<file path="src/rtl/imem_loader_pkg.sv">
// loader_pkg: shared types and constants for the instruction memory loader
package loader_pkg;
  typedef enum logic [2:0] {IDLE, HDR, DATA, WRITE, DONE, ERR} loader_state_t;
  localparam int BYTES_PER_WORD = 4;
endpackage

</file>
<file path="src/rtl/imem_loader_if.sv">
// imem_loader_if: byte-stream input and memory word-write port of the loader
interface imem_loader_if #(parameter int ADDR_W = 32);
  logic              in_valid;
  logic [7:0]        in_data;
  logic              in_ready;
  logic              we;
  logic [ADDR_W-1:0] waddr;
  logic [31:0]       wdata;
  modport slave (input in_valid, in_data, output in_ready, we, waddr, wdata);
  modport master (output in_valid, in_data, input in_ready, we, waddr, wdata);
endinterface

</file>
<file path="src/rtl/imem_loader_le_word_packer.sv">
// le_word_packer: packs bytes into a little-endian 32-bit word, lowest lane first
module le_word_packer (
  input  logic        clk,
  input  logic        rst_n,
  input  logic        clr,
  input  logic        push,
  input  logic [7:0]  din,
  output logic [31:0] word,
  output logic        last
);
  logic [1:0]  lane;
  logic [31:0] r;
  assign last = push && lane == 2'd3;
  // word includes the byte being pushed so a full word is visible on the 4th push
  always_comb begin
    word = r;
    if (push) word[{lane, 3'b000} +: 8] = din;
  end
  // lane counter and word register
  always_ff @(posedge clk or negedge rst_n)
    if (!rst_n) begin
      lane <= '0;
      r    <= '0;
    end else if (clr) begin
      lane <= '0;
      r    <= '0;
    end else if (push) begin
      lane <= lane + 2'd1;
      r    <= word;
    end
endmodule

</file>
<file path="src/rtl/imem_loader.sv">
// imem_loader: loads a framed byte stream into instruction memory as 32-bit words
module imem_loader
  import loader_pkg::*;
#(
  parameter int ADDR_W    = 32,
  parameter int MEM_BYTES = 128
) (
  input  logic         clk,
  input  logic         rst_n,
  input  logic         start,
  input  logic         abort,
  imem_loader_if.slave bus,
  output logic         busy,
  output logic         done,
  output logic         err
);
  localparam int DEPTH = MEM_BYTES / BYTES_PER_WORD;
  localparam int CW    = $clog2(DEPTH + 1);
  loader_state_t state, nxt;
  logic [CW-1:0] n, word_idx;
  logic [31:0]   word;
  logic          xfer, push, last, hdr_ok;
  assign bus.in_ready = (state == HDR || state == DATA) && !abort;
  assign xfer   = bus.in_valid && bus.in_ready;
  assign push   = xfer && state == DATA;
  assign hdr_ok = bus.in_data != 8'd0 && 32'(bus.in_data) <= DEPTH;
  assign busy   = state inside {HDR, DATA, WRITE, DONE};
  le_word_packer u_packer (
    .clk  (clk),
    .rst_n(rst_n),
    .clr  (!(state == DATA || state == WRITE)),
    .push (push),
    .din  (bus.in_data),
    .word (word),
    .last (last)
  );
  // next-state decode; abort and held in_valid gaps fall out of the ternaries
  always_comb begin
    nxt = state;
    case (state)
      IDLE:    nxt = start ? HDR : IDLE;
      HDR:     nxt = abort ? IDLE : xfer ? (hdr_ok ? DATA : ERR) : HDR;
      DATA:    nxt = abort ? IDLE : last ? WRITE : DATA;
      WRITE:   nxt = abort ? IDLE : word_idx == n - 1'b1 ? DONE : DATA;
      default: nxt = IDLE;
    endcase
  end
  // state, counters and registered outputs decoded from the next state
  always_ff @(posedge clk or negedge rst_n)
    if (!rst_n) begin
      state     <= IDLE;
      n         <= '0;
      word_idx  <= '0;
      bus.we    <= 1'b0;
      bus.waddr <= '0;
      bus.wdata <= '0;
      done      <= 1'b0;
      err       <= 1'b0;
    end else begin
      state  <= nxt;
      bus.we <= nxt == WRITE;
      done   <= nxt == DONE;
      if (nxt == WRITE) begin
        bus.waddr <= ADDR_W'({word_idx, 2'b00});
        bus.wdata <= word;
      end
      if (state == HDR && xfer && hdr_ok) begin
        n        <= CW'(bus.in_data);
        word_idx <= '0;
      end
      if (state == WRITE && nxt == DATA) word_idx <= word_idx + 1'b1;
      if (state == IDLE && start) err <= 1'b0;
      else if (nxt == ERR) err <= 1'b1;
    end
endmodule

</file>
<file path="src/flat_wrapper.sv">
// flat-port wrapper written by rule: the top's interface ports become plain ports
module imem_loader_flat import loader_pkg::*;
#(
  parameter int ADDR_W    = 32,
  parameter int MEM_BYTES = 128
)
  (clk, rst_n, start, abort, busy, done, err, bus_in_valid, bus_in_data, bus_in_ready, bus_we, bus_waddr, bus_wdata);
  imem_loader_if #(.ADDR_W(ADDR_W)) bus_i ();
  input  logic clk;
  input  logic rst_n;
  input  logic start;
  input  logic abort;
  output logic busy;
  output logic done;
  output logic err;
  input wire logic [$bits(bus_i.in_valid)-1:0] bus_in_valid;
  input wire logic [$bits(bus_i.in_data)-1:0] bus_in_data;
  output wire logic [$bits(bus_i.in_ready)-1:0] bus_in_ready;
  output wire logic [$bits(bus_i.we)-1:0] bus_we;
  output wire logic [$bits(bus_i.waddr)-1:0] bus_waddr;
  output wire logic [$bits(bus_i.wdata)-1:0] bus_wdata;
  assign bus_i.in_valid = bus_in_valid;
  assign bus_i.in_data = bus_in_data;
  assign bus_in_ready = bus_i.in_ready;
  assign bus_we = bus_i.we;
  assign bus_waddr = bus_i.waddr;
  assign bus_wdata = bus_i.wdata;
  imem_loader #(.ADDR_W(ADDR_W), .MEM_BYTES(MEM_BYTES)) u_core (.clk(clk), .rst_n(rst_n), .start(start), .abort(abort), .bus(bus_i), .busy(busy), .done(done), .err(err));
endmodule
</file>
<file path="config.mk">
export PLATFORM = asap7
export DESIGN_NAME = imem_loader_flat
export DESIGN_NICKNAME = d
export VERILOG_FILES = /design/src/rtl/imem_loader_pkg.sv /design/src/rtl/imem_loader_if.sv /design/src/rtl/imem_loader_le_word_packer.sv /design/src/rtl/imem_loader.sv /design/src/flat_wrapper.sv
export SDC_FILE = /design/constraint.sdc
export NUM_CORES = 1
export LEC_CHECK = 0
export ABC_AREA = 1
export BUFFER_PORTS_ARGS = -buffer_cell BUFx2_ASAP7_75t_R
export CORE_AREA = 1 1 15.9 16.1
export CORNER = WC
export CTS_CLUSTER_DIAMETER = 50
export DETAILED_ROUTE_END_ITERATION = 6
export DIE_AREA = 0 0 16.9 17.1
export PLACE_DENSITY = 0.52
export SLEW_MARGIN = 20
export SYNTH_ARGS = -nofsm -noshare
export SYNTH_HDL_FRONTEND = slang
export SYNTH_HIERARCHICAL = 1
export SYNTH_MINIMUM_KEEP_SIZE = 0
export SYNTH_SLANG_ARGS = --single-unit
</file>
<file path="constraint.sdc">
# times in ps, capacitances in fF
create_clock -name clk -period 810 [get_ports clk]
set_clock_uncertainty 15 [all_clocks]
set_input_delay 40.5 -clock clk [delete_from_list [all_inputs] [get_ports clk]]
set_output_delay 40.5 -clock clk [all_outputs]
set_load 5 [all_outputs]
</file>
* Word-level counts from Yosys, hierarchy flattened
Cells that the tools add are included.
** Storage, ports and cells
- Register bits :: 90
- Output and inout port bits :: 69
- Logic and storage cells :: 64
** Operators by class
- Add/subtract/negate cells :: 4
- Order comparisons :: 1
- Eq/ne operators :: 11
- Shift operators :: 2
- Mux-type cells :: 19
- Reduce and logical (&&, ||, !) cells :: 17
** Operator list (count)
- 32-bit two-way mux :: 3
- 32-bit bitwise mux :: 1
- 8-bit by 7-bit variable shift with 32-bit output, first input constant :: 1
- 8-bit by 7-bit indexed part select with 32-bit output :: 1
- 3-bit two-way mux :: 6
- 3-bit by 2-bit equality test with 1-bit output, second input constant :: 4
- 6-bit two-way mux :: 2
- 3-bit one-hot mux with 4 select lines :: 1
- 3-bit equality test, second input constant :: 3
- 1-bit logical AND :: 9
- 8-bit by 6-bit <= comparator with 1-bit output, second input constant :: 1
- 8-bit nonzero test :: 1
- 5-bit negator with 7-bit output :: 1
- 6-bit by 1-bit adder with 6-bit output, second input constant :: 1
- 6-bit equality test :: 1
- 6-bit by 1-bit subtractor with 6-bit output, second input constant :: 1
- 1-bit two-way mux :: 4
- 2-bit two-way mux :: 2
- 2-bit nonzero test :: 2
- 4-bit nonzero test :: 1
- 3-bit by 1-bit equality test with 1-bit output, second input constant :: 1
- 3-bit logical NOT :: 1
- 2-bit by 1-bit adder with 2-bit output, second input constant :: 1
- 2-bit equality test, second input constant :: 1
- other kinds (3) :: 4

* Logic depth before layout (Yosys ltp)
Gate-level depths: netlist (run 1).
- Word-level depth :: 12
- Mapped depth :: 12
- Depth with buffers taken out :: 10

* Cells and area by module
Netlist (run 1), hierarchy kept.
** Modules (own cells, without submodules)
- imem_loader :: times used 1, cells an instance 344, area each 44.965 um^2
- le_word_packer :: times used 1, cells an instance 230, area each 31.303 um^2

* Least setup slack after synthesis (run 1)
Ideal clock, no wire load.
- Path kind :: reg2reg
- Start point :: reg u_core.state[2]
- End point :: reg, netlist name u_core/bus.wdata[0]
- Library setup time :: 35.0 ps
- Arrival time :: 566.1 ps
- Data required time :: 760.0 ps
- Path slack :: 193.8 ps
- Stages on the path, launching flop included :: 12
- Buffers on the path :: 5
- Clock period less this slack :: 616.2 ps
- Path through :: DFFASRHQNx1 > AND2x2 > AND3x1 > BUFx3 > BUFx2 > AND2x2 > BUFx3 > AND2x2 > BUFx2 > BUFx2 > AND3x1 > AO21x1
** On the way
- Longest elaborated chain between the ends :: 10
** Ends and longest elaborated chain
- start, declared :: line imem_loader.sv:19 : loader_state_t state, nxt;
- start signal, assigned :: line imem_loader.sv:60 : state <= nxt;
- 3-bit by 1-bit equality test with 1-bit output / 3-bit by 2-bit equality test with 1-bit output (equally long branches) :: line imem_loader.sv:23, imem_loader.sv:25
- 1-bit logical OR :: line imem_loader.sv:23 : assign bus.in_ready = (state == HDR || state == DATA) && !abort;
- 1-bit logical AND :: line imem_loader.sv:23
- 1-bit logical AND :: line imem_loader.sv:24 : assign xfer = bus.in_valid && bus.in_ready;
- 1-bit logical AND (*) :: line imem_loader.sv:25 : assign push = xfer && state == DATA;
- named net u_core.push :: line imem_loader.sv:22 : logic xfer, push, last, hdr_ok;
- 1-bit logical AND (*) :: line imem_loader_le_word_packer.sv:13 : assign last = push && lane == 2'd3;
- named net u_core.last :: line imem_loader.sv:22
- 1-bit two-way mux (*) :: line imem_loader.sv:43 : DATA: nxt = abort ? IDLE : last ? WRITE : DATA;
- 3-bit two-way mux (*) :: line imem_loader.sv:43
- 3-bit one-hot mux with 4 select lines (*) :: line imem_loader.sv:40 : case (state)
- 3-bit by 2-bit equality test with 1-bit output (*) :: line imem_loader.sv:63 : if (nxt == WRITE) begin
The timed path passes the listed nets; every way through them passes the cells marked *.
A chain may end at the register's enable or synchronous reset.

* Worst setup path in the final report (run 1)
- Start point :: reg u_core.state[2]
- End point :: out bus_in_ready
** On the way
- Longest elaborated chain between the ends :: 3
** Ends and longest elaborated chain
- 3-bit by 1-bit equality test with 1-bit output / 3-bit by 2-bit equality test with 1-bit output (equally long branches) :: line imem_loader.sv:23
- 1-bit logical OR (*) :: line imem_loader.sv:23
- 1-bit logical AND (*) :: line imem_loader.sv:23
- end, declared :: line flat_wrapper.sv:18 : output wire logic [$bits(bus_i.in_ready)-1:0] bus_in_ready;
Every way passes the cells marked *; elsewhere a longest branch is shown, timed or not.

==> key figures, run 1 <==
Setup path
  – Cell family with most CP delay: buffers and inverters
  – Max stage delay on crit path: 116 ps
  – Crit path cell chain: AND2x2 > AND3x1 > BUFx2 > INVx1 > NAND2x1 > BUFx2
  – Worst setup EP type: output port
  – CP Buf/Inv Count: 3
  – Cell seen most often among critical-path stages: BUFx2
  – Crit-path slowest cell: BUFx2
  – Type of the worst setup path: reg -> out
  – Critical Path Start Type: flip-flop
  – Critical-path maximum fanout: 39
  – Critical Path RT: 755 ps
  – Crit path arrival time: 560 ps

Placed design
  – Post-DP HPWL: 1.064 mm
  – Port bufs: 55
  – Placed cell area: 84.80 µm²
  – Gpl congestion: 0.5234

Route
  – Starting DRC count in detailed routing: 94
  – Vias/cell: 5.937
  – Routed wire length: 1.501 mm
  – DR WL/cell: 1.772 µm
  – Antenna viol nets, final: 0
  – Vias: 5029
  – DRT Pass-1 Iters: 4
  – DRC: 0

Synthesis
  – Synth warn: 34
  – Syn Inst Count: 574
  – Post-synthesis sequential area ratio: 44.73%
  – Syn_area_per_cell: 0.1329 µm²
  – Netlist cell types: 27
  – Top cells by area, synth: DFFASRHQNx1, NAND2x1, OAI21x1, AOI21x1, INVx1
  – Cell taking the most area after synthesis: DFFASRHQNx1
  – Share of synthesized cell area in full adder, half adder and majority cells: 0%
  – XOR/XNOR Fraction of Synth Area: 2.313%
  – Yosys top cell area share: 44.73%
  – Flops & latches, synth: 90
  – Largest family of logic cells by synthesized area: simple AND/OR/NAND/NOR gates
  – Post-synthesis compound-gate area fraction: 18.70%
  – Simple-gate share of the synthesized area: 22.56%
  – Post-Syn Area: 76.27 µm²

Clock network
  – Cts bufs inserted: 9
  – Skew-Pair Late Insertion Delay: 96 ps
  – Sink Count: 90
  – PostCTS Resize Cnt: 0
  – Clk root buf: BUFx4
  – H-tree lvl count: 3
  – Clock tree buffer depth: 2
  – CTS tree: built
  – Clk pin slew, worst setup/hold paths: 44 ps

Power and ir drop
  – Sequential power share: 38.1%
  – Logic pwr share: 32.3%
  – Net switching power: 87.55 µW
  – Clock Power Share: 29.7%
  – Switch share: 41.24%
  – Internal: 123.9 µW
  – Static leakage: 859.9 nW
  – VDD IR max: 0.7706 mV
  – Pwr/cell area: 2401 mW/mm²

STA
  – Fin Setup TNS: 0 ps
  – Fmax: 1624 MHz
  – Unrepaired setup endpoints after global routing: no
  – Worst slew pin tran: 246.3 ps
  – Endpoints failing hold: 0
  – Final min period: 615.6 ps
  – Final Max Slew Viols: 0
  – Post-route clock period utilization: 76.00%
  – Relative max-transition margin: 23.02%
  – Final setup viols: 0

Finish
  – Layout area overhead: 15.92%
  – Final Instance Area: 88.41 µm²
  – Diode count: 0
  – Share of layout cells above drive strength 1: 19.54%
  – Fillers: 1217
  – Layout Nets: 745

GRT
  – First-pass GRT wire length: 2.434 mm
  – Total GRT Usage: 6.493%
  – Vias in the first global route: 4975
  – Total grt overflow: 0
  – Pin count of the biggest net entering global routing: 58

Die
  – Die Area: 289.0 µm²
  – Die Width: 16.90 µm
  – # IOs: 82
  – Die Span Y: 17.10 µm
  – Starting density of the core: 34.59%
  – Site Rows: 55
  – Core area: 220.5 µm²

Outcome
  – Status: completed

Flow run
  – MaxCap Viol Count: 0

Hold path
  – Hold/Removal Path Class: in -> reg
power by group through the flow:
| stage | logic (mW) | clock network [mW] | registers, mW |
|---|---|---|---|
| floorplan | 0.0620 | 0 | 0.0804 |
| global placement | 0.0659 | 0 | 0.0828 |
| detailed placement | 0.0666 | 0 | 0.0829 |
| CTS | 0.0685 | 0.0640 | 0.0808 |
| global route | 0.0726 | 0.0668 | 0.0814 |
| finish | 0.0685 | 0.0630 | 0.0808 |
cell usage in the layout, fill, tap and decap left out, types with 3 or more instances in the layout:
cell type and instances:
AND2x2 13, NAND3x1 10, TIEHIx1 90, INVx2 6, BUFx2 81, INVx4 3
NAND2x2 4, XOR2x2 10, INVx1 96, BUFx4 10, NOR2x1 22, AO21x1 38
AND3x1 44, OAI21x1 49, DFFASRHQNx1 90, NAND2x1 82, OR3x1 3, NOR2x2 3
AOI21x1 43, TIELOx1 26
Yosys cell counts (all sizes together):
cell type and count:
NAND2 86, AND3 44, OR3 3, AO21 38, BUF 51, DFFASRHQN 90, AOI21 43, OR2 1
OAI21 49, INV 104, NOR2 25, TIEHI 2, OA21 2, TIELO 1, XNOR2 1, NAND3 10
XOR2 10, AND2 14
state kept, by name (all words and copies together), names as in the netlist:
| name | cells |
|---|---|
| u_core/state | 3 |
| u_core/bus.waddr | 6 |
| u_core/u_packer/lane | 2 |
| u_core/err | 1 |
| u_core/bus.we | 1 |
| u_core/word_idx | 6 |
| u_core/bus.wdata | 32 |
| u_core/u_packer/r | 32 |
| u_core/n | 6 |
| u_core/done | 1 |
stage by stage:
stage / instances / util, % / hold WS [ps] / total power, mW / worst slack, ps
floorplan: 687 / - / -2.748 / 0.1424 / 193.8
global placement: 806 / 38.45 / 70.52 / 0.1487 / 256.4
detailed placement: 806 / 38.45 / 71.53 / 0.1496 / 247.1
CTS: 844 / 39.97 / 0.2588 / 0.2134 / 189.8
global route: 847 / 40.09 / 2.053 / 0.2208 / 171.1
finish: 847 / 40.09 / 4.316 / 0.2123 / 194.4
per-layer routing:
layer,track usage (%),part of all wire [%],vias to the layer above,wire length [µm]
M1,-,-,1956,-
M2,14.63,41,2849,618
M3,13.55,52,163,774
M4,1.378,4.2,61,63
M5,2.068,3.0,0,45
M6,0,0,0,0
M7,0,0,-,0
kinds of logic (layout without fill, tap and decap cells):
logic type                Yosys count  in the layout
other                               3            116
and+or+nand+nor                   183            183
buffers and inverters             155            205
xor gates and xnor gates           11             11
AOI/OAI and AO/OA                 132            132
DFF                                90             90
layout make-up:
cell class,instances,area [µm²],area share [%]
tap,110,3.208,3.628
tie,116,5.074,5.739
sequential,90,34.12,38.59
timing repair buffer,85,6.299,7.124
multi-input combinational,326,33.23,37.58
clock buffer,11,1.298,1.468
clock inverter,5,0.4374,0.4947
inverter,104,4.753,5.376
worst register-to-register path: stages, from the launching register on:
cell	delay, ps
DFFASRHQNx1	119
AND2x2	51
AND3x1	27
BUFx2	96
AND2x4	68
INVx2	96
AO21x1	69
path summary, 6_finish.rpt:
| kind | slack [ps] | endpoint | startpoint | cells past startpoint |
|---|---|---|---|---|
| min | 4 | u_core/u_packer/r[7]$_DFFE_PN0P_ | bus_in_data[7] | 4 |
| min reg2reg | 73 | u_core/n[5]$_DFFE_PN0P_ | u_core/n[5]$_DFFE_PN0P_ | 1 |
| max reg2reg | 241 | u_core/bus.wdata[16]$_DFFE_PN0P_ | u_core/state[2]$_DFF_PN0_ | 6 |
| max | 194 | bus_in_ready | u_core/state[2]$_DFF_PN0_ | 6 |
| min in group asynchronous | 16 | u_core/u_packer/r[14]$_DFFE_PN0P_ | rst_n | 3 |
| max in group asynchronous | 572 | u_core/bus.waddr[3]$_DFFE_PN0P_ | rst_n | 4 |
repair_timing:
item | in CTS | in global routing
endpoints found under the hold margin | 82 | 1
hold buffers | 22 | 1
setup buffers | 0 | 0
No activity file was read; power rests on OpenSTA's default activity.
==> run 2, diff against run 1 <==
- ABC_AREA: 1 -> 0
- CORE_AREA: 1 1 15.9 16.1 -> 1 1 15.5 15.7
- DIE_AREA: 0 0 16.9 17.1 -> 0 0 16.5 16.7
- PLACE_DENSITY: 0.52 -> 0.53
- clock period: 810 -> 616 ps (I/O delays scaled with it)
==> run 2 against run 1 <==
Against the previous run: register-to-register slack got worse by 160 ps; highest routed layer unchanged; largest cell class unchanged; area after synthesis fell by 5.2%; via count rose by 1.1%; synthesized cell count fell by 7.3%; die area fell by 4.7%; final cell count fell by 7.4%; wire length rose by 2.1%; largest power group unchanged.
==> key figures, run 2 <==
Setup path
  – Critical-path maximum fanout: 41
  – Reg2Reg Depth: 7
  – Type of the worst setup path: reg -> out
  – Critical Path RT: 570 ps
  – Worst Setup SP: u_core/state[1]$_DFF_PN0_
  – Reg2Reg Launch Point: u_core/state[1]$_DFF_PN0_
  – R2R setup slack: 79 ps
  – Critical Path Start Type: flip-flop
  – Worst setup EP type: output port
  – Worst reg2reg endpoint: u_core/bus.waddr[3]$_DFFE_PN0P_
  – Crit path to: bus_in_ready
  – Crit path arrival time: 529 ps

Route
  – Antenna viol nets, final: 0
  – DRT Pass-1 Iters: 4
  – Vias/cell: 6.486
  – Routed wire length: 1.532 mm
  – Routed M4 length: 115 µm
  – M3 wire len: 727 µm
  – WL M2: 641 µm
  – Starting DRC count in detailed routing: 100
  – DR WL/cell: 1.954 µm
  – Vias: 5085
  – DRC: 0

STA
  – Unrepaired setup endpoints after global routing: no
  – Final min period: 574.8 ps
  – Fin Setup TNS: 0 ps
  – Worst slew pin tran: 227.3 ps
  – Final Max Slew Viols: 0
  – Post-route clock period utilization: 93.31%
  – Final setup viols: 0
  – Endpoints failing hold: 0
  – Relative max-transition margin: 28.97%
  – Fmax: 1740 MHz
  – Minimum hold slack: 4.164 ps

Power and ir drop
  – VDD IR max: 0.7977 mV
  – Post-layout power: 219.7 µW
  – Static leakage: 896.2 nW
  – Pwr/cell area: 2664 mW/mm²

Die
  – Die Span Y: 16.70 µm
  – Starting density of the core: 34.28%
  – Die Width: 16.50 µm
  – # IOs: 82
  – Site Rows: 54
  – Core area: 211.0 µm²
  – Die Area: 275.6 µm²

Synthesis
  – Syn_area_per_cell: 0.1360 µm²
  – Flops & latches, synth: 90
  – Post-Syn Area: 72.33 µm²
  – Most repeated cell in the gate-level netlist after synthesis: DFFASRHQNx1
  – Post-synth top cells: DFFASRHQNx1, INVx1, AO21x1
  – Synth warn: 34
  – Top cells by area, synth: DFFASRHQNx1, AO21x1, BUFx2, OA21x2, INVx1
  – Async set-or-reset flop fraction in the synthesized netlist: 100.0%
  – Post-synthesis sequential area ratio: 47.17%
  – Syn Inst Count: 532
  – Netlist cell types: 36
  – Top FF cell, synth: DFFASRHQNx1
  – Yosys top cell area share: 47.17%
  – Cell taking the most area after synthesis: DFFASRHQNx1

Finish
  – Biggest registers after layout: u_core/bus.wdata: 32 flops, u_core/u_packer/r: 32 flops
  – Layout Nets: 684
  – Layout area overhead: 14.01%
  – Share of layout cells above drive strength 1: 30.18%
  – Non-Filler Instances: 784
  – Fillers: 1103
  – Diode count: 0
  – Most frequent cells in the layout: DFFASRHQNx1, TIEHIx1, BUFx2, INVx1, AO21x1
  – Final Instance Area: 82.46 µm²

Outcome
  – Status: completed

Clock network
  – Clk root buf: BUFx4
  – Postcts setup bufs: 0
  – CTS tree: built
  – Skew-Pair Late Insertion Delay: 95 ps
  – Cts bufs inserted: 9
  – Clk pin slew, worst setup/hold paths: 38 ps
  – Sink Count: 90
  – Clock tree buffer depth: 2
  – H-tree lvl count: 3
  – Cts-stage hold buffer count: 19

Hold path
  – Hold/Removal Path Class: in -> reg

Placed design
  – Placed cells: 748
  – Port bufs: 55
  – Gpl congestion: 0.5376
  – Post-DP HPWL: 1.035 mm
  – Placed cell area: 79.10 µm²

GRT
  – First-pass GRT wire length: 2.379 mm
  – Pin count of the biggest net entering global routing: 62
  – Vias in the first global route: 4642
  – Total GRT Usage: 6.825%
  – Total grt overflow: 0

Flow run
  – MaxCap Viol Count: 0
## run 2: report_power, final
group / leakage, nW / switching [mW] / internal (mW)
Combinational: 699 / 0.0268 / 0.0182
Clock: 31.1 / 0.0461 / 0.0384
Sequential: 166 / 0.00520 / 0.0840
## run 2: worst min path at each step
stage                   startpoint                                end  slack (ps)  cells after the start
CTS                 bus_in_data[6]  u_core/u_packer/r[14]$_DFFE_PN0P_           2                      3
finish                       abort          u_core/state[2]$_DFF_PN0_           4                      4
global placement    bus_in_data[1]            u_core/n[1]$_DFFE_PN0P_          69                      3
global route        bus_in_data[6]  u_core/u_packer/r[14]$_DFFE_PN0P_           1                      3
detailed placement  bus_in_data[1]            u_core/n[1]$_DFFE_PN0P_          71                      3
floorplan                    rst_n    u_core/bus.waddr[2]$_DFFE_PN0P_         -12                      0
## run 2: final cells by class
type / count / area (µm²) / share of cell area (%)
clock buffers: 13 / 1.575 / 1.909
clock inverters: 3 / 0.2333 / 0.2829
inverters: 83 / 3.703 / 4.491
multi-input cells: 283 / 28.01 / 33.96
flip-flops and latches: 90 / 34.12 / 41.37
well taps: 108 / 3.149 / 3.819
tie cells: 116 / 5.074 / 6.153
repair buffers: 88 / 6.605 / 8.009
## run 2: worst max-delay path, cell delays in order (launching register included)
cell,delay [ps]
DFFASRHQNx1,109
INVx1,35
AND4x1,54
BUFx2,119
OR2x2,73
BUFx2,43
## run 2: stage by stage
| step | util [%] | setup WS [ps] |
|---|---|---|
| 6_report | 39.08 | 41.19 |
| 5_1_grt | 39.08 | 12.74 |
| 4_1_cts | 39.05 | 33.77 |
| 3_5_place_dp | 37.49 | 78.97 |
| 3_3_place_gp | 37.49 | 88.52 |
| 2_1_floorplan | - | 13.31 |
## run 2: cells by family (layout without fill, tap and decap cells)
logic type,after synthesis,in the layout,synth area share [%]
buf+inv,156,187,13.93
simple gates,144,144,18.91
compound gates,129,129,17.58
flops,90,90,47.17
xor+xnor,10,10,2.237
other cells,3,116,0.1814
## run 2: layer usage
layer	part of all wire, %	vias to the layer above	global-route usage, %
M7	0	-	0
M6	0	0	0
M5	3.1	0	1.889
M4	7.5	61	2.231
M3	47	261	13.04
M2	42	2885	16.43
M1	-	1878	-
==> run 3, diff against run 2 <==
- HOLD_SLACK_MARGIN: not set -> 8.0
- SETUP_SLACK_MARGIN: not set -> 15.0
==> run 3 against run 2 <==
Against the previous run: clock-buffer cell count fell by 3; sequential power is essentially flat; critical path type is now reg -> reg; final cell count is 0.38% higher; largest cell class unchanged; largest power group unchanged; sequential share of layout area unchanged; highest routed layer unchanged.
==> key figures, run 3 (synthesis results as in run 2) <==
Setup path
  – Max stage delay on crit path: 111 ps
  – Worst setup EP type: flip-flop
  – Reg2Reg Depth: 8
  – Crit-path slowest cell: DFFASRHQNx1
  – Crit path arrival time: 632 ps
  – Critical Path Start Type: flip-flop
  – Critical Path RT: 671 ps
  – Crit path cell chain: INVx1 > AND4x1 > AND2x2 > AND3x4 > BUFx6f > OA21x2 > AND3x1 > AO21x1
  – Critical Path Stages: 8
  – Cell family with most CP delay: simple AND/OR/NAND/NOR gates
  – Critical-path maximum fanout: 54
  – CP Buf/Inv Count: 2
  – Type of the worst setup path: reg -> reg

Finish
  – Diode count: 0
  – Biggest registers after layout: u_core/bus.wdata: 32 flops, u_core/u_packer/r: 32 flops
  – Non-Filler Instances: 787
  – Footprint of the multi-input gates: 28.01 µm²
  – Fillers: 1111
  – Reg area: 34.12 µm²
  – Layout area overhead: 14.01%
  – Most frequent cells in the layout: DFFASRHQNx1, TIEHIx1, BUFx2, INVx1, AO21x1
  – Share of layout cells above drive strength 1: 30.49%
  – Layout Nets: 687
  – Final core utilization: 39.08%
  – Final Instance Area: 82.46 µm²

Route
  – Vias/cell: 6.496
  – DR WL/cell: 2.008 µm
  – Starting DRC count in detailed routing: 173
  – WL M2: 656 µm
  – DRT Pass-1 Iters: 3
  – DRC: 0
  – Routed M4 length: 101 µm
  – Vias: 5112
  – M3 wire len: 775 µm
  – Routed wire length: 1.580 mm
  – Antenna viol nets, final: 0

GRT
  – First-pass GRT wire length: 2.457 mm
  – Total GRT Usage: 7.084%
  – Vias in the first global route: 4662
  – Total grt overflow: 0
  – Pin count of the biggest net entering global routing: 57

STA
  – Final Max Slew Viols: 0
  – Relative max-transition margin: 34.66%
  – Post-route clock period utilization: 93.67%
  – Fin Setup TNS: 0 ps
  – Worst slew pin tran: 209.1 ps
  – Minimum hold slack: 12.17 ps
  – Fmax: 1733 MHz
  – Final min period: 577.0 ps
  – Final setup viols: 0
  – Endpoints failing hold: 0
  – Unrepaired setup endpoints after global routing: no

Die
  – Die Span Y: 16.70 µm
  – Starting density of the core: 34.28%
  – # IOs: 82
  – Die Area: 275.6 µm²
  – Site Rows: 54
  – Core area: 211.0 µm²
  – Die Width: 16.50 µm

Hold path
  – Hold/Removal Path Class: in -> async

Clock network
  – Clk root buf: BUFx4
  – Postcts setup bufs: 0
  – CTS tree: built
  – Clock tree buffer depth: 2
  – Skew-Pair Late Insertion Delay: 98 ps
  – H-tree lvl count: 3
  – Sink Count: 90
  – Clk pin slew, worst setup/hold paths: 43 ps
  – Cts bufs inserted: 9

Flow run
  – MaxCap Viol Count: 0

Power and ir drop
  – Static leakage: 896.5 nW
  – Pwr/cell area: 2560 mW/mm²
  – VDD IR max: 0.9614 mV

Placed design
  – Placed cell area: 79.17 µm²
  – Port bufs: 55
  – Gpl congestion: 0.5417
  – Post-DP HPWL: 1.025 mm
  – Placed cells: 748

Outcome
  – Status: completed
==> run 3: cell count changes in the layout (fill, tap and decap cells not counted), sizes merged <==
cell	change
INV	+3
==> run 3: cell type report <==
type / instances / share of cell area (%)
Tap cell: 108 / 3.819
Sequential cell: 90 / 41.37
Timing Repair Buffer: 91 / 8.380
Clock buffer: 10 / 1.202
Clock inverter: 6 / 0.6188
Inverter: 83 / 4.491
Multi-Input combinational cell: 283 / 33.96
Tie cell: 116 / 6.153
==> run 3: per-layer routing <==
metal | GRT usage, % | share of wire, %
M2 | 16.91 | 42
M3 | 13.90 | 49
M4 | 1.811 | 6.4
M5 | 2.123 | 3.0
M6 | 0 | 0
M7 | 0 | 0
==> run 3: timing repair <==
item                                   4_1_cts  5_1_grt
hold buffers                                23        0
endpoints found under the hold margin       81        0
setup endpoints to repair                    0        1
==> run 3: stage by stage <==
step | worst slack, ps | power (mW)
2_1_floorplan | 22.84 | 0.1283
3_3_place_gp | 65.25 | 0.1353
3_5_place_dp | 55.76 | 0.1359
4_1_cts | 16.95 | 0.2123
5_1_grt | 25.02 | 0.2192
6_report | 38.98 | 0.2111
==> run 3: worst min-delay path, delay by kind of cell <==
kind	cells	cell delay [ps]
buffers and inverters	4	144
==> run 3: power breakdown <==
part	switching (mW)	leakage (nW)	internal (mW)
combinational	0.0270	706	0.0186
clock	0.0492	23.9	0.0259
sequential	0.00547	166	0.0840
==> run 3: path summary, 6_finish.rpt <==
path / start / end / slack, ps
hold reg to reg: u_core/bus.wdata[5]$_DFFE_PN0P_ / u_core/bus.wdata[5]$_DFFE_PN0P_ / 86
setup reg to reg: u_core/state[1]$_DFF_PN0_ / u_core/bus.wdata[30]$_DFFE_PN0P_ / 39
hold / removal: rst_n / u_core/bus.wdata[2]$_DFFE_PN0P_ / 12
max in group asynchronous: rst_n / u_core/u_packer/r[31]$_DFFE_PN0P_ / 525
min in group clk: bus_in_data[0] / u_core/n[0]$_DFFE_PN0P_ / 19
setup / recovery: u_core/state[1]$_DFF_PN0_ / u_core/bus.wdata[30]$_DFFE_PN0P_ / 39
